$ cat src/rtl/regfile_dump_if.sv
// Read-port and output-stream bundle for regfile_dump.
// master = dumper side, slave = register file plus beat sink.
interface regfile_dump_if #(
  parameter int ADDR_W = 5,
  parameter int DATA_W = 32
);
  logic [ADDR_W-1:0] rd_addr;
  logic [DATA_W-1:0] rd_data;
  logic              out_valid;
  logic              out_ready;
  logic [DATA_W-1:0] out_data;
  logic [ADDR_W-1:0] out_index;
  logic              out_last;

  modport master (
    output rd_addr,
    input  rd_data,
    output out_valid,
    input  out_ready,
    output out_data,
    output out_index,
    output out_last
  );

  modport slave (
    input  rd_addr,
    output rd_data,
    input  out_valid,
    output out_ready,
    input  out_data,
    input  out_index,
    input  out_last
  );
endinterface

$ cat src/rtl/regfile_dump.sv
// Streams registers 0..NUM_REGS-1 out as valid/ready beats, one register read per FETCH.
// Define REGFILE_DUMP_CHECKSUM_EN to append an XOR checksum beat after the last register.
//
// state | meaning
// IDLE  | waiting for start
// FETCH | rd_data for the pointer is captured into the output beat
// SEND  | beat presented, held until the sink accepts
// CKSUM | checksum beat presented, held until accepted (checksum build only)
module regfile_dump #(
  parameter int NUM_REGS = 32,
  parameter int ADDR_W   = 5,
  parameter int DATA_W   = 32
) (
  input  logic           clk,
  input  logic           rst,
  input  logic           start,
  output logic           busy,
  output logic           done,
  regfile_dump_if.master bus
);

`ifdef REGFILE_DUMP_CHECKSUM_EN
  typedef enum logic [1:0] {IDLE = 2'd0, FETCH = 2'd1, SEND = 2'd2, CKSUM = 2'd3} state_t;
`else
  typedef enum logic [1:0] {IDLE = 2'd0, FETCH = 2'd1, SEND = 2'd2} state_t;
`endif

  localparam logic [ADDR_W-1:0] LAST_IDX = ADDR_W'(NUM_REGS - 1);

  state_t            state;
  logic [ADDR_W-1:0] ptr;
  logic              hs;
`ifdef REGFILE_DUMP_CHECKSUM_EN
  logic [DATA_W-1:0] acc;
`endif

  assign hs          = bus.out_valid && bus.out_ready;
  // The read address is the pointer itself, so it stays stable for the whole beat.
  assign bus.rd_addr = ptr;

  always_ff @(posedge clk) begin
    if (rst) begin
      state         <= IDLE;
      ptr           <= '0;
      bus.out_valid <= 1'b0;
      bus.out_data  <= '0;
      bus.out_index <= '0;
      bus.out_last  <= 1'b0;
      busy          <= 1'b0;
      done          <= 1'b0;
`ifdef REGFILE_DUMP_CHECKSUM_EN
      acc           <= '0;
`endif
    end else begin
      done <= 1'b0;
      case (state)
        IDLE: begin
          if (start) begin
            state <= FETCH;
            ptr   <= '0;
            busy  <= 1'b1;
`ifdef REGFILE_DUMP_CHECKSUM_EN
            acc   <= '0;
`endif
          end
        end

        FETCH: begin
          bus.out_data  <= bus.rd_data;
          bus.out_index <= ptr;
`ifdef REGFILE_DUMP_CHECKSUM_EN
          bus.out_last  <= 1'b0;
`else
          bus.out_last  <= (ptr == LAST_IDX);
`endif
          bus.out_valid <= 1'b1;
          state         <= SEND;
        end

        SEND: begin
          if (hs) begin
`ifdef REGFILE_DUMP_CHECKSUM_EN
            acc <= acc ^ bus.out_data;
`endif
            if (ptr == LAST_IDX) begin
`ifdef REGFILE_DUMP_CHECKSUM_EN
              // Fold the final data beat in directly so the checksum beat follows without a gap.
              bus.out_data  <= acc ^ bus.out_data;
              bus.out_index <= '0;
              bus.out_last  <= 1'b1;
              bus.out_valid <= 1'b1;
              state         <= CKSUM;
`else
              bus.out_valid <= 1'b0;
              busy          <= 1'b0;
              done          <= 1'b1;
              state         <= IDLE;
`endif
            end else begin
              bus.out_valid <= 1'b0;
              ptr           <= ptr + 1'b1;
              state         <= FETCH;
            end
          end
        end

`ifdef REGFILE_DUMP_CHECKSUM_EN
        CKSUM: begin
          if (hs) begin
            bus.out_valid <= 1'b0;
            busy          <= 1'b0;
            done          <= 1'b1;
            state         <= IDLE;
          end
        end
`endif

        default: begin
          state <= IDLE;
        end
      endcase
    end
  end

endmodule

$ cat src/flat_wrapper.sv
// flat-port wrapper written by rule: the top's interface ports become plain ports
module regfile_dump_flat 
#(
  parameter int NUM_REGS = 32,
  parameter int ADDR_W   = 5,
  parameter int DATA_W   = 32
)
  (clk, rst, start, busy, done, bus_rd_addr, bus_rd_data, bus_out_valid, bus_out_ready, bus_out_data, bus_out_index, bus_out_last);
  regfile_dump_if #(.ADDR_W(ADDR_W), .DATA_W(DATA_W)) bus_i ();
  input  logic clk;
  input  logic rst;
  input  logic start;
  output logic busy;
  output logic done;
  output wire logic [$bits(bus_i.rd_addr)-1:0] bus_rd_addr;
  input wire logic [$bits(bus_i.rd_data)-1:0] bus_rd_data;
  output wire logic [$bits(bus_i.out_valid)-1:0] bus_out_valid;
  input wire logic [$bits(bus_i.out_ready)-1:0] bus_out_ready;
  output wire logic [$bits(bus_i.out_data)-1:0] bus_out_data;
  output wire logic [$bits(bus_i.out_index)-1:0] bus_out_index;
  output wire logic [$bits(bus_i.out_last)-1:0] bus_out_last;
  assign bus_rd_addr = bus_i.rd_addr;
  assign bus_i.rd_data = bus_rd_data;
  assign bus_out_valid = bus_i.out_valid;
  assign bus_i.out_ready = bus_out_ready;
  assign bus_out_data = bus_i.out_data;
  assign bus_out_index = bus_i.out_index;
  assign bus_out_last = bus_i.out_last;
  regfile_dump #(.NUM_REGS(NUM_REGS), .ADDR_W(ADDR_W), .DATA_W(DATA_W)) u_core (.clk(clk), .rst(rst), .start(start), .busy(busy), .done(done), .bus(bus_i));
endmodule
$ cat config.mk
export PLATFORM = ihp-sg13g2
export DESIGN_NAME = regfile_dump_flat
export DESIGN_NICKNAME = d
export VERILOG_FILES = /design/src/rtl/regfile_dump_if.sv /design/src/rtl/regfile_dump.sv /design/src/flat_wrapper.sv
export SDC_FILE = /design/constraint.sdc
export NUM_CORES = 1
export LEC_CHECK = 0
export BUFFER_PORTS_ARGS = -buffer_cell sg13g2_buf_4
export CORE_ASPECT_RATIO = 0.7
export CORE_MARGIN = 35
export CORE_UTILIZATION = 30
export CTS_BUF_LIST = sg13g2_buf_4 sg13g2_buf_8 sg13g2_buf_16
export DETAILED_ROUTE_END_ITERATION = 16
export SLEW_MARGIN = 20
export SYNTH_ARGS = -nofsm -noshare
export SYNTH_HDL_FRONTEND = slang
export SYNTH_SLANG_ARGS = --single-unit
$ cat constraint.sdc
create_clock -name clk -period 0.8 [get_ports clk]
set_input_delay 0.04 -clock clk [delete_from_list [all_inputs] [get_ports clk]]
set_output_delay 0.04 -clock clk [all_outputs]
set_load 0.02 [all_outputs]
$ cat ihp-sg13g2_excerpts/config.mk
# Excerpt of ihp-sg13g2/config.mk
# The design's config.mk overrides what is set with ?=.
export DONT_USE_CELLS += \
sg13g2_lgcp_1 \
sg13g2_sighold \
sg13g2_slgcp_1 \
sg13g2_dfrbp_2
export IO_PLACER_V ?= Metal2
export IO_PLACER_H ?= Metal3
export MIN_ROUTING_LAYER    ?= Metal2
export MAX_ROUTING_LAYER    ?= Metal5
$ cat ihp-sg13g2_excerpts/tech.lef
# Excerpt of ihp-sg13g2/lef/sg13g2_tech.lef
LAYER Metal2
  TYPE ROUTING ;
  DIRECTION VERTICAL ;
  PITCH 0.48 ;
  WIDTH 0.20 ;
END Metal2
LAYER Metal3
  TYPE ROUTING ;
  DIRECTION HORIZONTAL ;
  PITCH 0.42 ;
  WIDTH 0.20 ;
END Metal3
LAYER Metal4
  TYPE ROUTING ;
  DIRECTION VERTICAL ;
  PITCH 0.48 ;
  WIDTH 0.20 ;
END Metal4
LAYER Metal5
  TYPE ROUTING ;
  DIRECTION HORIZONTAL ;
  PITCH 0.42 ;
  WIDTH 0.20 ;
END Metal5
# Excerpt of ihp-sg13g2/lef/sg13g2_stdcell.lef
SITE CoreSite
  CLASS CORE ;
  SIZE 0.48 BY 3.78 ;
END CoreSite
$ cat ihp-sg13g2_excerpts/setRC.tcl
# Excerpt of ihp-sg13g2/setRC.tcl
# kohm/um and pF/um, for estimates until the routed wires are extracted.
set_layer_rc -layer Metal2 -resistance 2.53519E-03 -capacitance 1.69121E-04
set_layer_rc -layer Metal3 -resistance 1.54329E-03 -capacitance 1.82832E-04
set_layer_rc -layer Metal4 -resistance 6.31424E-04 -capacitance 1.66454E-04
set_layer_rc -layer Metal5 -resistance 6.84051E-04 -capacitance 8.57431E-05
set_wire_rc -signal -resistance 2.07259E-03 -capacitance 1.73072E-04
set_wire_rc -clock -resistance 2.48603E-03 -capacitance 1.44812E-04
$ cat ihp-sg13g2_excerpts/cells.lib
/* An excerpt, not the whole library; the values are those that the flow read. Cells: for some kinds
   of gate, the type with the most instances after synthesis of the first run. It also covers part
   of the worst setup path after synthesis of the first run. Delay tables are given for some arcs of
   that path, cut to the rows and columns near its slews and loads. Other cells, attributes and
   tables are omitted. */
/* ihp-sg13g2/lib/sg13g2_stdcell_typ_1p20V_25C.lib */
library (sg13g2_stdcell_typ_1p20V_25C) {
  delay_model : table_lookup;
  capacitive_load_unit (1,pf);
  leakage_power_unit : "1pW";
  time_unit : "1ns";
  voltage_unit : "1V";
  input_threshold_pct_fall : 50;
  input_threshold_pct_rise : 50;
  nom_temperature : 25;
  nom_voltage : 1.2;
  output_threshold_pct_fall : 50;
  output_threshold_pct_rise : 50;
  slew_lower_threshold_pct_fall : 20;
  slew_lower_threshold_pct_rise : 20;
  slew_upper_threshold_pct_fall : 80;
  slew_upper_threshold_pct_rise : 80;
  operating_conditions (sg13g2_stdcell_typ_1p20V_25C) {
    process : 1;
    temperature : 25;
    voltage : 1.2;
  }
  lu_table_template (TIMING_DELAY_7x7ds1) {
    variable_1 : input_net_transition;
    variable_2 : total_output_net_capacitance;
  }
  cell (sg13g2_a21oi_1) {
    area : 9.072;
    cell_leakage_power : 114.477;
    pin (Y) {
      direction : "output";
      function : "!((A1*A2)+B1)";
      timing () {
        related_pin : "A2";
        timing_sense : negative_unate;
        timing_type : combinational;
        cell_rise (TIMING_DELAY_7x7ds1) {
          index_1 ("0.0186, 0.0966");
          index_2 ("0.001, 0.0234");
          values ( \
            "0.0549455, 0.186451", \
            "0.0831245, 0.219637" \
          );
        }
      }
    }
    pin (A1) {
      direction : "input";
      capacitance : 0.00301392;
    }
    pin (A2) {
      direction : "input";
      capacitance : 0.00304949;
    }
    pin (B1) {
      direction : "input";
      capacitance : 0.00287829;
    }
  }
  cell (sg13g2_buf_1) {
    area : 7.2576;
    cell_leakage_power : 110.317;
    pin (X) {
      direction : "output";
      function : "A";
    }
    pin (A) {
      direction : "input";
      capacitance : 0.00226339;
    }
  }
  cell (sg13g2_dfrbpq_1) {
    area : 48.9888;
    cell_leakage_power : 510.516;
    pin (Q) {
      direction : "output";
      function : "IQ";
      timing () {
        related_pin : "CLK";
        timing_sense : non_unate;
        timing_type : rising_edge;
        cell_rise (TIMING_DELAY_7x7ds1) {
          index_1 ("0.0186, 0.0966");
          index_2 ("0.0234, 0.039, 0.0648");
          values ( \
            "0.221556, 0.264872, 0.336742", \
            "0.259702, 0.303134, 0.374646" \
          );
        }
      }
    }
    pin (CLK) {
      direction : "input";
      capacitance : 0.00276968;
    }
    pin (D) {
      direction : "input";
      capacitance : 0.00141962;
    }
    pin (RESET_B) {
      direction : "input";
      capacitance : 0.00508666;
    }
    ff (IQ,IQN) {
      clear : "RESET_B'";
      clocked_on : "CLK";
      next_state : "D";
    }
  }
  cell (sg13g2_nand2_1) {
    area : 7.2576;
    cell_leakage_power : 81.2456;
    pin (Y) {
      direction : "output";
      function : "!(A*B)";
    }
    pin (A) {
      direction : "input";
      capacitance : 0.00288593;
    }
    pin (B) {
      direction : "input";
      capacitance : 0.00297812;
    }
  }
  cell (sg13g2_nand3_1) {
    area : 9.072;
    pin (Y) {
      direction : "output";
      function : "!(A*B*C)";
      timing () {
        related_pin : "A";
        timing_sense : negative_unate;
        timing_type : combinational;
        cell_fall (TIMING_DELAY_7x7ds1) {
          index_1 ("0.0966, 0.174");
          index_2 ("0.001, 0.0234");
          values ( \
            "0.0694206, 0.217081", \
            "0.0856332, 0.252329" \
          );
        }
      }
    }
    pin (A) {
      direction : "input";
      capacitance : 0.00287977;
    }
    pin (B) {
      direction : "input";
      capacitance : 0.00300949;
    }
    pin (C) {
      direction : "input";
      capacitance : 0.00297917;
    }
  }
  cell (sg13g2_nor2_1) {
    area : 7.2576;
    cell_leakage_power : 82.9235;
    pin (Y) {
      direction : "output";
      function : "!(A+B)";
      timing () {
        related_pin : "B";
        timing_sense : negative_unate;
        timing_type : combinational;
        cell_fall (TIMING_DELAY_7x7ds1) {
          index_1 ("0.0186, 0.0966");
          index_2 ("0.001, 0.0234");
          values ( \
            "0.0219387, 0.0737406", \
            "0.0431965, 0.119781" \
          );
        }
      }
    }
    pin (A) {
      direction : "input";
      capacitance : 0.00304068;
    }
    pin (B) {
      direction : "input";
      capacitance : 0.00291906;
    }
  }
  cell (sg13g2_or4_1) {
    area : 14.5152;
    pin (X) {
      direction : "output";
      function : "(A+B+C+D)";
      timing () {
        related_pin : "D";
        timing_sense : positive_unate;
        timing_type : combinational;
        cell_fall (TIMING_DELAY_7x7ds1) {
          index_1 ("0.0186, 0.0966, 0.174");
          index_2 ("0.001, 0.0234");
          values ( \
            "0.140717, 0.227439", \
            "0.166576, 0.253652", \
            "0.190548, 0.278023" \
          );
        }
      }
    }
    pin (A) {
      direction : "input";
      capacitance : 0.00258785;
    }
    pin (B) {
      direction : "input";
      capacitance : 0.00249715;
    }
    pin (C) {
      direction : "input";
      capacitance : 0.00246439;
    }
    pin (D) {
      direction : "input";
      capacitance : 0.00238229;
    }
  }
}
* The excerpt's cells in the synthesized netlist of the first run
Instances and area:
- nand2_1 | number 79, area of all instances 573.4 um^2
- dfrbpq_1 | number 48, area of all instances 2351.5 um^2
- a21oi_1 | number 47, area of all instances 426.4 um^2
- buf_1 | number 9, area of all instances 65.3 um^2
- nor2_1 | number 7, area of all instances 50.8 um^2
- nand3_1 | number 3, area of all instances 27.2 um^2
- or4_1 | number 1, area of all instances 14.5 um^2
- types not in the excerpt (15) | number 30, area of all instances 304.8 um^2
- total | number 224, area of all instances 3813.9 um^2

* Slew, load and delay along the worst setup path after synthesis of the first run
Ideal clock, no wire load.
Start of the path: path kind reg-to-reg, clock arrival at the launching flip-flop 0.0000 ns
Arcs:
- dfrbpq_1 | pins CLK to Q, transitions rise to rise, slew at the input 0.0000 ns, fanout 8, output load 0.0401 pF, cell delay 0.2587 ns, arrival at the output 0.2587 ns
- nand3_1 | pins A to Y, transitions rise to fall, slew at the input 0.1698 ns, fanout 5, output load 0.0136 pF, cell delay 0.1783 ns, arrival at the output 0.4370 ns
- or4_1 | pins D to X, transitions fall to fall, slew at the input 0.1535 ns, fanout 2, output load 0.0058 pF, cell delay 0.2031 ns, arrival at the output 0.6401 ns
- a21oi_1 | pins A2 to Y, transitions fall to rise, slew at the input 0.0523 ns, fanout 1, output load 0.0030 pF, cell delay 0.0790 ns, arrival at the output 0.7192 ns
- nor2_1 | pins B to Y, transitions rise to fall, slew at the input 0.0571 ns, fanout 1, output load 0.0014 pF, cell delay 0.0337 ns, arrival at the output 0.7528 ns
At the end point: arrival 0.7528 ns, required time 0.6763 ns, path slack -0.0765 ns

==> results.txt, run 1 <==
----------------------------------------------------
[Worst setup path]
  Start-to-end type of the worst setup path ... reg2reg
  Setup slack of the worst register-to-register path ... -200 ps
  Crit Reg-Reg Startpoint ... u_core.state[1]
  Worst setup path start ... u_core.state[1]
  Endpoint of the most critical register-to-register path ... u_core.bus.rd_addr[2]
  Element type at the critical path start ... flop
  Critical path endpoint category ... flop
  R2R cell count ... 5
  CP Data Required Time ... 930 ps
  Biggest fanout along the worst timing path ... 7
  Critical path data arrival time ... 1120 ps

[STA]
  Shortest period the worst path allows ... 996 ps
  Max Transition Viols Final ... 0
  Post-route clock period utilization ... 1.24
  Top achievable clock speed ... 1000 MHz
  Worst clock skew ... 3.80 ps
  Transition at the pin with the smallest max-transition slack ... 263 ps
  Worst setup margin ... -196 ps
  Worst max-slew margin expressed relative to the limit ... 0.895
  Unrepaired setup endpoints after global routing ... yes
  Final setup fails ... 45
  Pins over their fanout limit ... 0
  Number of endpoints with negative hold slack in the final report ... 0

[Final layout]
  Number of standard cells in the final layout excluding fillers ... 443
  Antenna diode instance count ... 0
  Post-route core utilization ... 0.596
  Synthesis-to-finish area growth ... 90.4%
  Cell area after layout ... 0.00726 mm²
  Area taken by flip-flops and latches ... 0.00236 mm²
  Fillcell total ... 639
  Area used by multi-input combinational logic ... 0.00175 mm²
  Fraction of final layout cells with drive strength greater than 1 ... 0.512
  Total Nets Final ... 474

[Clock network]
  Post-CTS clock slew at the launch and capture registers of the worst setup and hold paths ... 50 ps
  Library cell used as clock root buffer ... buf_4
  Number of buffers inserted during clock tree synthesis ... 9
  Max Root-Sink Buffers ... 2
  CTS tree ... done
  Number of levels the H-tree was split into ... 3
  Clock latency reported for the late side of the worst-skew pair ... 230 ps
  CTS sink count ... 48

[Drt]
  Final Routed Wirelength ... 11.6 mm
  Average wire per standard cell ... 26.1 µm
  Initial DRT Pass Iterations ... 4
  Total vias in the final route ... 2157
  Remaining design rule violation count ... 0
  Antenna Nets Post-Route ... 0
  Number of violations reported at the end of detailed-routing iteration 0 ... 44
  Average via count per standard cell ... 4.87

[Yosys]
  Yosys warning total ... 1
  Multiplexer area fraction after synthesis ... 0
  Area leader, netlist ... dfrbpq_1
  Dominant cells by area after synthesis ... dfrbpq_1, nand2_1, a21oi_1
  Post-Synthesis Mean Instance Area ... 17.0 µm²
  Main combinational cell family by area after synthesis ... simple AND/OR/NAND/NOR gates
  Number of flip-flops and latches in the synthesized netlist ... 48
  Cell area after synthesis ... 0.00381 mm²
  Simple logic cell fraction of the synthesized area ... 0.217
  Share of Yosys cell area claimed by the top area cell type ... 0.617
  Cell count after synthesis ... 224
  Parity-gate share of the synthesized area counting xor and xnor cells ... 0
  Distinct cell type count of the synthesized netlist ... 22
  Sequential area share after synthesis ... 0.617
  Compound-cell area share of the yosys netlist ... 0.127

[Floorplanning]
  Initial core utilization ... 0.313
  Number of primary I/O pins ... 82
  Chip height ... 164 µm
  Full die area ... 0.0337 mm²
  Number of well taps ... 0
  Number of cell rows ... 24
  Horizontal extent of the die ... 205 µm
  Total core area ... 0.0122 mm²

[Power and ir drop]
  Switching Share ... 0.187
  Share of power burned in the clock network ... 0.191
  Leakage power of the design ... 374 nW
  Part of the power in registers ... 0.639
  Switching component of the power ... 0.992 mW
  Combinational cell fraction of total power ... 0.170
  Design internal power ... 4.32 mW
  Cell Pwr Density ... 732 mW/mm²
  Worst vdd ir ... 10.3 mV

[Flow run]
  Max-capacitance violation count ... 0

[GRT]
  Wire length of the first global-routing pass ... 16.9 mm
  Gr usage total ... 0.0452
  Global route total overflow ... 0
  Via count of the first global-routing pass ... 2314
  Number of antenna violations at the first check in global routing ... 0
  Maximum number of pins on one net before global-route repair ... 9

[Status]
  Violated checks ... negative setup slack
  Status ... complete, but fails checks

[Placement]
  Final weighted congestion in routability-driven placement ... 0.508
  Sum of net half-perimeters after detailed placement ... 8.33 mm
  Area post-placement ... 0.00566 mm²
  Number of buffers added on ports ... 81
  Post-placement cell count ... 379

[Min path]
  Worst Hold Endpoint ... u_core.bus.out_data[10]
  Hold_sp ... rst
  Hold Path Class ... in2reg
  Number of cells traversed by the worst hold path ... 3

----------------------------------------------------
power groups by stage:
stage	clock network (mW)	registers, mW	logic (mW)
2_1_floorplan	0	3.48	0.185
3_3_place_gp	0	3.44	0.561
3_5_place_dp	0	3.44	0.566
4_1_cts	1.06	3.39	0.826
5_1_grt	1.13	3.40	0.970
6_report	1.01	3.40	0.904
layout by cell type (no fill, tap or decap), drive strengths merged:
cell         count
a21oi           47
a221oi           2
and2             3
and4             1
buf            144
dfrbpq          48
dlygate4sd3     34
inv             11
nand2           80
nand2b           3
nand3            3
nand3b           2
nor2             7
nor2b            4
nor3             2
o21ai            3
or4              1
tiehi           48
layout make-up:
type,count,area share
timing repair buffer,169,0.359
multi-input combinational,158,0.241
sequential,48,0.326
inverter,4,0.00325
clock buffer,9,0.0180
clock inverter,7,0.00525
tie,48,0.0480
stage by stage:
stage	total power [mW]	setup TNS (ps)	hold slack, ps	setup slack (ps)
2_1_floorplan	3.67	-15.9	127	-15.9
3_3_place_gp	4.00	-368	206	-44.3
3_5_place_dp	4.00	-1060	208	-118
4_1_cts	5.27	-1370	34.1	-59.9
5_1_grt	5.50	-4560	29.7	-248
6_report	5.32	-2410	49.3	-196
critical path, stage by stage, from the launching register on:
cell and delay (ps):
dfrbpq_2 220, nand3_1 160, a221oi_1 220, buf_2 150
a21oi_1 70, nor2b_1 80
synth_stat cells:
| cell type | instances |
|---|---|
| a21oi_1 | 47 |
| a221oi_1 | 2 |
| and2_1 | 3 |
| and4_1 | 1 |
| buf_1 | 9 |
| buf_2 | 2 |
| buf_4 | 1 |
| buf_8 | 1 |
| dfrbpq_1 | 48 |
| inv_1 | 4 |
| nand2_1 | 79 |
| nand2_2 | 1 |
| nand2b_1 | 3 |
| nand3_1 | 3 |
| nand3b_1 | 2 |
| nor2_1 | 7 |
| nor2b_1 | 3 |
| nor2b_2 | 1 |
| nor3_1 | 2 |
| o21ai_1 | 3 |
| or4_1 | 1 |
| tiehi | 1 |
worst max path at each step:
stage	end	slack, ps	depth (start not counted)
after detailed placement	u_core.bus.rd_addr[4]	-120	5
after global placement	u_core.bus.rd_addr[1]	-40	4
after floorplan	u_core.busy	-20	4
final	u_core.bus.rd_addr[2]	-200	5
after global routing	u_core.bus.rd_addr[2]	-250	5
after CTS	u_core.bus.rd_addr[2]	-60	5
registers in the layout, summed over array words and instances, names as in the netlist:
register,cells
u_core.done,1
u_core.bus.out_last,1
u_core.bus.out_index,5
u_core.busy,1
u_core.bus.rd_addr,5
u_core.bus.out_valid,1
u_core.state,2
u_core.bus.out_data,32
layer usage:
metal / share of wire / track usage / routed length [µm]
Metal4: 0.015 / 0 / 174
Metal2: 0.55 / 0.112 / 6410
Metal3: 0.43 / 0.0733 / 4970
Metal5: 0 / 0 / 0
cells by family (layout without fill, tap and decap cells):
group,after synthesis,count (layout)
other,1,48
buffers and inverters,17,189
AOI/OAI and AO/OA,52,52
and+or+nand+nor,106,106
DFF,48,48
repair_timing:
item / CTS / global route
hold buffers: 34 / 0
cloned: 0 / 0
resized for setup: 82 / 51
setup endpoints to repair: 43 / 49
pin swaps: 52 / 36
setup buffers: 10 / 4
endpoints found under the hold margin: 33 / 0
No activity file was read; power rests on OpenSTA's default activity.
==> inputs of run 2 (changes only) <==
--- a/config.mk
+++ b/config.mk
@@ -8,9 +8,10 @@
 export BUFFER_PORTS_ARGS = -buffer_cell sg13g2_buf_4
 export CORE_ASPECT_RATIO = 0.7
 export CORE_MARGIN = 35
-export CORE_UTILIZATION = 30
+export CORE_UTILIZATION = 45
 export CTS_BUF_LIST = sg13g2_buf_4 sg13g2_buf_8 sg13g2_buf_16
 export DETAILED_ROUTE_END_ITERATION = 16
+export PLACE_DENSITY = 0.77
 export SLEW_MARGIN = 20
 export SYNTH_ARGS = -nofsm -noshare
 export SYNTH_HDL_FRONTEND = slang
==> results.txt, run 2 (synthesis gave the netlist of run 1 again) <==
----------------------------------------------------
[GRT]
  Global route total overflow ... 0 (unchanged)
  Wire length of the first global-routing pass ... 17.5 mm (was 16.9 mm)
  Via count of the first global-routing pass ... 2377 (was 2314)
  Number of antenna violations at the first check in global routing ... 0 (unchanged)
  Maximum number of pins on one net before global-route repair ... 9 (unchanged)
  Gr usage total ... 0.0594 (was 0.0452)

[Drt]
  Antenna Nets Post-Route ... 0 (unchanged)
  Initial DRT Pass Iterations ... 4 (unchanged)
  Remaining design rule violation count ... 0 (unchanged)
  Number of violations reported at the end of detailed-routing iteration 0 ... 107 (was 44)
  Average wire per standard cell ... 28.4 µm (was 26.1 µm)
  Total vias in the final route ... 2269 (was 2157)
  Average via count per standard cell ... 5.22 (was 4.87)
  Final Routed Wirelength ... 12.3 mm (was 11.6 mm)

[Final layout]
  Total Nets Final ... 467 (was 474)
  Biggest register ... u_core.bus.out_data (unchanged)
  Most frequent standard cell in the layout excluding fill and tap cells ... buf_4 (unchanged)
  Fraction of final layout cells with drive strength greater than 1 ... 0.487 (was 0.512)
  Antenna diode instance count ... 0 (unchanged)
  Most frequent cells in the layout ... buf_4, tiehi, nand2_2, a21oi_2, dfrbpq_1 (was buf_4, nand2_2, tiehi)
  Max reg flops ... 32 (unchanged)
  Synthesis-to-finish area growth ... 86.7% (was 90.4%)

[Worst setup path]
  Critical path data arrival time ... 1090 ps (was 1120 ps)
  Worst-path cell with the longest stage delay ... a221oi_1 (was dfrbpq_2)
  Cell-by-cell trace of the critical path ... nand2b_1 > a221oi_1 > a21oi_1 > nor2b_1 (was nand3_1 > a221oi_1 > buf_2 > a21oi_1 > nor2b_1)
  Endpoint of the most critical register-to-register path ... u_core.bus.rd_addr[1] (was u_core.bus.rd_addr[2])
  Biggest fanout along the worst timing path ... 7 (unchanged)
  Start-to-end type of the worst setup path ... reg2reg (unchanged)
  Worst setup path start ... u_core.state[1] (unchanged)
  CP Data Required Time ... 920 ps (was 930 ps)
  R2R cell count ... 4 (was 5)
  Crit Reg-Reg Startpoint ... u_core.state[1] (unchanged)
  Element type at the critical path start ... flop (unchanged)
  Setup slack of the worst register-to-register path ... -170 ps (was -200 ps)
  Critical path endpoint category ... flop (unchanged)
  Count of buffer and inverter cells on the critical path ... 0 (was 1)
  Highest cell delay on the worst timing path ... 260 ps (was 220 ps)
  CP delay by family, top ... compound AO/OA/AOI/OAI gates (unchanged)

[Clock network]
  Clock latency reported for the late side of the worst-skew pair ... 240 ps (was 230 ps)
  CTS sink count ... 48 (unchanged)
  Number of buffers inserted during clock tree synthesis ... 9 (unchanged)
  CTS tree ... done (unchanged)
  Max Root-Sink Buffers ... 2 (unchanged)
  Number of levels the H-tree was split into ... 3 (unchanged)
  Library cell used as clock root buffer ... buf_4 (unchanged)
  Post-CTS clock slew at the launch and capture registers of the worst setup and hold paths ... 50 ps (about the same)

[Min path]
  Hold Path Class ... in2reg (unchanged)
  Hold_sp ... bus_out_ready (was rst)
  Number of cells traversed by the worst hold path ... 4 (was 3)
  Worst Hold Endpoint ... u_core.state[1] (was u_core.bus.out_data[10])

[Power and ir drop]
  Leakage power of the design ... 136 nW (was 374 nW)
  Cell Pwr Density ... 745 mW/mm² (was 732 mW/mm²)
  Worst vdd ir ... 12.8 mV (was 10.3 mV)
  Total chip power ... 5.30 mW (was 5.32 mW)

[STA]
  Worst clock skew ... 8.59 ps (was 3.80 ps)
  Worst max-slew margin expressed relative to the limit ... 0.904 (was 0.895)
  Worst setup margin ... -171 ps (was -196 ps)
  Pins over their fanout limit ... 0 (unchanged)
  Transition at the pin with the smallest max-transition slack ... 242 ps (was 263 ps)
  Max Transition Viols Final ... 0 (unchanged)
  Shortest period the worst path allows ... 971 ps (was 996 ps)
  Number of endpoints with negative hold slack in the final report ... 0 (unchanged)
  Top achievable clock speed ... 1030 MHz (was 1000 MHz)
  Unrepaired setup endpoints after global routing ... yes (unchanged)
  Final setup fails ... 45 (unchanged)
  Post-route clock period utilization ... 1.21 (was 1.24)

[Placement]
  Final weighted congestion in routability-driven placement ... 0.532 (was 0.508)
  Sum of net half-perimeters after detailed placement ... 8.40 mm (was 8.33 mm)
  Worst-case setup slack after placement ... -58.7 ps (was -118 ps)
  Number of buffers added on ports ... 81 (unchanged)

[Floorplanning]
  Number of cell rows ... 19 (was 24)
  Total core area ... 0.00789 mm² (was 0.0122 mm²)
  Number of primary I/O pins ... 82 (unchanged)
  Chip height ... 147 µm (was 164 µm)
  Horizontal extent of the die ... 180 µm (was 205 µm)
  Full die area ... 0.0265 mm² (was 0.0337 mm²)
  Initial core utilization ... 0.483 (was 0.313)
  Number of well taps ... 0 (unchanged)

[Flow run]
  Max-capacitance violation count ... 0 (unchanged)

[Status]
  Violated checks ... negative setup slack (unchanged)
  Status ... complete, but fails checks (unchanged)

----------------------------------------------------
## run 2: cell types whose count changed in the layout (fill, tap and decap cells not counted), sizes merged
cell  change
inv       -1
buf       -7
## run 2: worst max path at each step
| stage | to | cells past startpoint | slack (ps) |
|---|---|---|---|
| 2_1_floorplan | u_core.busy | 4 | -20 |
| 3_5_place_dp | u_core.bus.out_data[3] | 5 | -60 |
| 5_1_grt | u_core.bus.rd_addr[1] | 4 | -190 |
| 4_1_cts | u_core.bus.rd_addr[1] | 4 | -70 |
| 3_3_place_gp | u_core.bus.rd_addr[2] | 4 | -20 |
| 6_report | u_core.bus.rd_addr[1] | 4 | -170 |
## run 2: what timing repair did
item | CTS | global route
pin swaps | 46 | 37
setup buffers | 5 | 2
hold buffers | 34 | 0
resized for setup | 66 | 41
endpoints found under the setup margin | 37 | 48
endpoints found under the hold margin | 36 | 0
## run 2: per-stage QoR
| step | area (µm²) | util | hold WS [ps] | cells | setup TNS (ps) |
|---|---|---|---|---|---|
| floorplan | 4170 | - | 127 | 271 | -15.9 |
| global placement | 5770 | 0.730 | 209 | 379 | -35.9 |
| detailed placement | 5770 | 0.730 | 214 | 379 | -527 |
| CTS | 6860 | 0.869 | 55.3 | 433 | -951 |
| global route | 7120 | 0.902 | 71.8 | 435 | -3740 |
| finish | 7120 | 0.902 | 77.0 | 435 | -2270 |
## run 2: worst register-to-register path, stage delays in order (launching register included)
cell	delay [ps]
dfrbpq_2	220
nand2b_1	120
a221oi_1	260
a21oi_1	140
nor2b_1	100
## run 2: cell type report
class | instances | area, µm²
repair buffers | 162 | 2520
flip-flops and latches | 48 | 2360
multi-input cells | 158 | 1700
fillers | 206 | 775
tie cells | 48 | 348
clock buffers | 9 | 131
clock inverters | 6 | 32.7
inverters | 4 | 21.8
## run 2: power by group
part / switching, mW / internal (mW)
Combinational: 0.385 / 0.506
Sequential: 0.0396 / 3.36
Clock: 0.576 / 0.438
Total: 1.00 / 4.30
## run 2: per-layer routing
layer	GRT usage	share of wire	wire length (µm)
Metal5	0	0.00097	12
Metal4	0	0.017	210
Metal3	0.0920	0.41	5040
Metal2	0.153	0.57	7090
==> inputs of run 3 (changes only) <==
--- a/config.mk
+++ b/config.mk
@@ -8,10 +8,11 @@
 export BUFFER_PORTS_ARGS = -buffer_cell sg13g2_buf_4
 export CORE_ASPECT_RATIO = 0.7
 export CORE_MARGIN = 35
-export CORE_UTILIZATION = 45
+export CORE_UTILIZATION = 40
 export CTS_BUF_LIST = sg13g2_buf_4 sg13g2_buf_8 sg13g2_buf_16
 export DETAILED_ROUTE_END_ITERATION = 16
-export PLACE_DENSITY = 0.77
+export PLACE_DENSITY = 0.7
+export SETUP_SLACK_MARGIN = 0.5
 export SLEW_MARGIN = 20
 export SYNTH_ARGS = -nofsm -noshare
 export SYNTH_HDL_FRONTEND = slang
==> results.txt, run 3 (synthesis gave the netlist of run 1 again) <==
----------------------------------------------------
[Final layout]
  Most frequent standard cell in the layout excluding fill and tap cells ... buf_8 (was buf_4)
  Number of standard cells in the final layout excluding fillers ... 444 (was 435)
  Most frequent cells in the layout ... buf_8, buf_1, tiehi (was buf_4, tiehi, nand2_2, a21oi_2, dfrbpq_1)
  Synthesis-to-finish area growth ... 97.2% (was 86.7%)
  Fillcell total ... 301 (was 206)
  Max reg flops ... 32 (unchanged)
  Antenna diode instance count ... 0 (unchanged)
  Biggest register ... u_core.bus.out_data (unchanged)
  Area taken by flip-flops and latches ... 0.00243 mm² (was 0.00236 mm²)
  Fraction of final layout cells with drive strength greater than 1 ... 0.550 (was 0.487)
  Total Nets Final ... 476 (was 467)
  Area used by multi-input combinational logic ... 0.00162 mm² (was 0.00170 mm²)

[Drt]
  Final Routed Wirelength ... 12.0 mm (was 12.3 mm)
  Antenna Nets Post-Route ... 0 (unchanged)
  Initial DRT Pass Iterations ... 4 (unchanged)
  Remaining design rule violation count ... 0 (unchanged)
  Average via count per standard cell ... 4.99 (was 5.22)
  Number of violations reported at the end of detailed-routing iteration 0 ... 134 (was 107)
  Average wire per standard cell ... 26.9 µm (was 28.4 µm)
  Total vias in the final route ... 2217 (was 2269)

[Clock network]
  Clock latency reported for the late side of the worst-skew pair ... 240 ps (about the same)
  Post-CTS clock slew at the launch and capture registers of the worst setup and hold paths ... 50 ps (about the same)
  CTS tree ... done (unchanged)
  Max Root-Sink Buffers ... 2 (unchanged)
  Number of buffers inserted during clock tree synthesis ... 9 (unchanged)
  Library cell used as clock root buffer ... buf_4 (unchanged)
  CTS sink count ... 48 (unchanged)
  Number of levels the H-tree was split into ... 3 (unchanged)

[STA]
  Unrepaired setup endpoints after global routing ... yes (unchanged)
  Total Negative Setup Slacks ... -2300 ps (was -2270 ps)
  Transition at the pin with the smallest max-transition slack ... 196 ps (was 242 ps)
  Max Transition Viols Final ... 0 (unchanged)
  Smallest hold slack ... -39.4 ps (was 77.0 ps)
  Final setup fails ... 45 (unchanged)
  Number of endpoints with negative hold slack in the final report ... 34 (was 0)
  Pins over their fanout limit ... 0 (unchanged)
  Post-route clock period utilization ... 1.17 (was 1.21)
  Top achievable clock speed ... 1070 MHz (was 1030 MHz)
  Worst clock skew ... 8.41 ps (was 8.59 ps)
  Shortest period the worst path allows ... 937 ps (was 971 ps)
  Worst max-slew margin expressed relative to the limit ... 0.922 (was 0.904)
  Worst setup margin ... -137 ps (was -171 ps)

[Worst setup path]
  Start-to-end type of the worst setup path ... reg2reg (unchanged)
  Element type at the critical path start ... flop (unchanged)
  Critical path endpoint category ... flop (unchanged)
  Biggest fanout along the worst timing path ... 4 (was 7)
  CP Data Required Time ... 910 ps (was 920 ps)
  Critical path data arrival time ... 1050 ps (was 1090 ps)

[GRT]
  Via count of the first global-routing pass ... 2219 (was 2377)
  Wire length of the first global-routing pass ... 15.8 mm (was 17.5 mm)
  Maximum number of pins on one net before global-route repair ... 9 (unchanged)
  Gr usage total ... 0.0509 (was 0.0594)
  Global route total overflow ... 0 (unchanged)
  Number of antenna violations at the first check in global routing ... 0 (unchanged)

[Status]
  Status ... complete, but fails checks (unchanged)
  Violated checks ... negative hold slack, negative setup slack (was negative setup slack)

[Placement]
  Sum of net half-perimeters after detailed placement ... 8.06 mm (was 8.40 mm)
  Worst-case setup slack after placement ... -86.3 ps (was -58.7 ps)
  Final weighted congestion in routability-driven placement ... 0.536 (was 0.532)
  Post-placement cell count ... 379 (unchanged)
  Number of buffers added on ports ... 81 (unchanged)

[Min path]
  Hold Path Class ... in2reg (unchanged)

[Floorplanning]
  Full die area ... 0.0283 mm² (was 0.0265 mm²)
  Chip height ... 152 µm (was 147 µm)
  Horizontal extent of the die ... 187 µm (was 180 µm)
  Number of primary I/O pins ... 82 (unchanged)
  Number of well taps ... 0 (unchanged)
  Initial core utilization ... 0.433 (was 0.483)
  Number of cell rows ... 20 (was 19)
  Total core area ... 0.00882 mm² (was 0.00789 mm²)

[Power and ir drop]
  Cell Pwr Density ... 704 mW/mm² (was 745 mW/mm²)
  Worst vdd ir ... 13.5 mV (was 12.8 mV)
  Leakage power of the design ... 176 nW (was 136 nW)
  Total chip power ... 5.30 mW (about the same)

[Flow run]
  Max-capacitance violation count ... 0 (unchanged)

----------------------------------------------------
run 3: changes by cell type in the layout (fill, tap and decap cells not counted), moves of 6 or more:
cell / change
dlygate4sd3_1: -34
buf_16: +6
buf_4: -45
buf_1: +36
dfrbpq_2: +39
a21oi_2: -16
buf_8: +46
dfrbpq_1: -39
a21oi_1: +16
run 3: repair_timing:
action / in CTS / in global routing
setup endpoints to repair: 94 / 94
pin swaps: 9 / 8
setup buffers: 36 / 14
gates resized for setup: 139 / 24
hold endpoints to repair: 34 / 34
run 3: worst max-delay path, stage by stage (launching register included):
cell and delay [ps]:
dfrbpq_2 220, nand3_1 160, buf_1 120, buf_1 90, nor2_2 70, a21oi_2 80, nor3_2 80
run 3: cell type report:
class / instances / share of cell area
Inverter: 4 / 0.00314
Tie cell: 48 / 0.0463
Timing Repair Buffer: 171 / 0.390
Multi-Input combinational cell: 158 / 0.216
Sequential cell: 48 / 0.324
Clock buffer: 9 / 0.0174
Clock inverter: 6 / 0.00434
run 3: routing by layer:
layer,vias up,global-route usage,wire length (µm)
Metal1,1162,-,-
Metal5,-,0,12
Metal3,60,0.0888,5300
Metal2,993,0.117,6370
Metal4,2,0,280
run 3: report_power, final:
part,internal (mW),switching [mW],total (mW)
Sequential,3.38,0.0504,3.43
Clock,0.437,0.563,1.00
Combinational,0.503,0.360,0.863
Total,4.32,0.973,5.30
run 3: worst paths after layout:
| path | startpoint | endpoint | slack [ps] | cells after the start |
|---|---|---|---|---|
| max | u_core.bus.rd_addr[0] | u_core.bus.rd_addr[4] | -140 | 6 |
| min reg2reg | u_core.bus.out_data[11] | u_core.bus.out_data[11] | 320 | 2 |
| min | bus_rd_data[18] | u_core.bus.out_data[18] | -40 | 3 |
| max reg2reg | u_core.bus.rd_addr[0] | u_core.bus.rd_addr[4] | -140 | 6 |
run 3: per-stage QoR:
stage                     cell area [µm²]  utilization  hold WS (ps)
after CTS                            7240        0.821         -46.6
final                                7520        0.853         -39.4
after global placement               5840        0.662           207
after detailed placement             5840        0.662           209
after global routing                 7520        0.853         -75.4
after floorplan                      4440            -           127
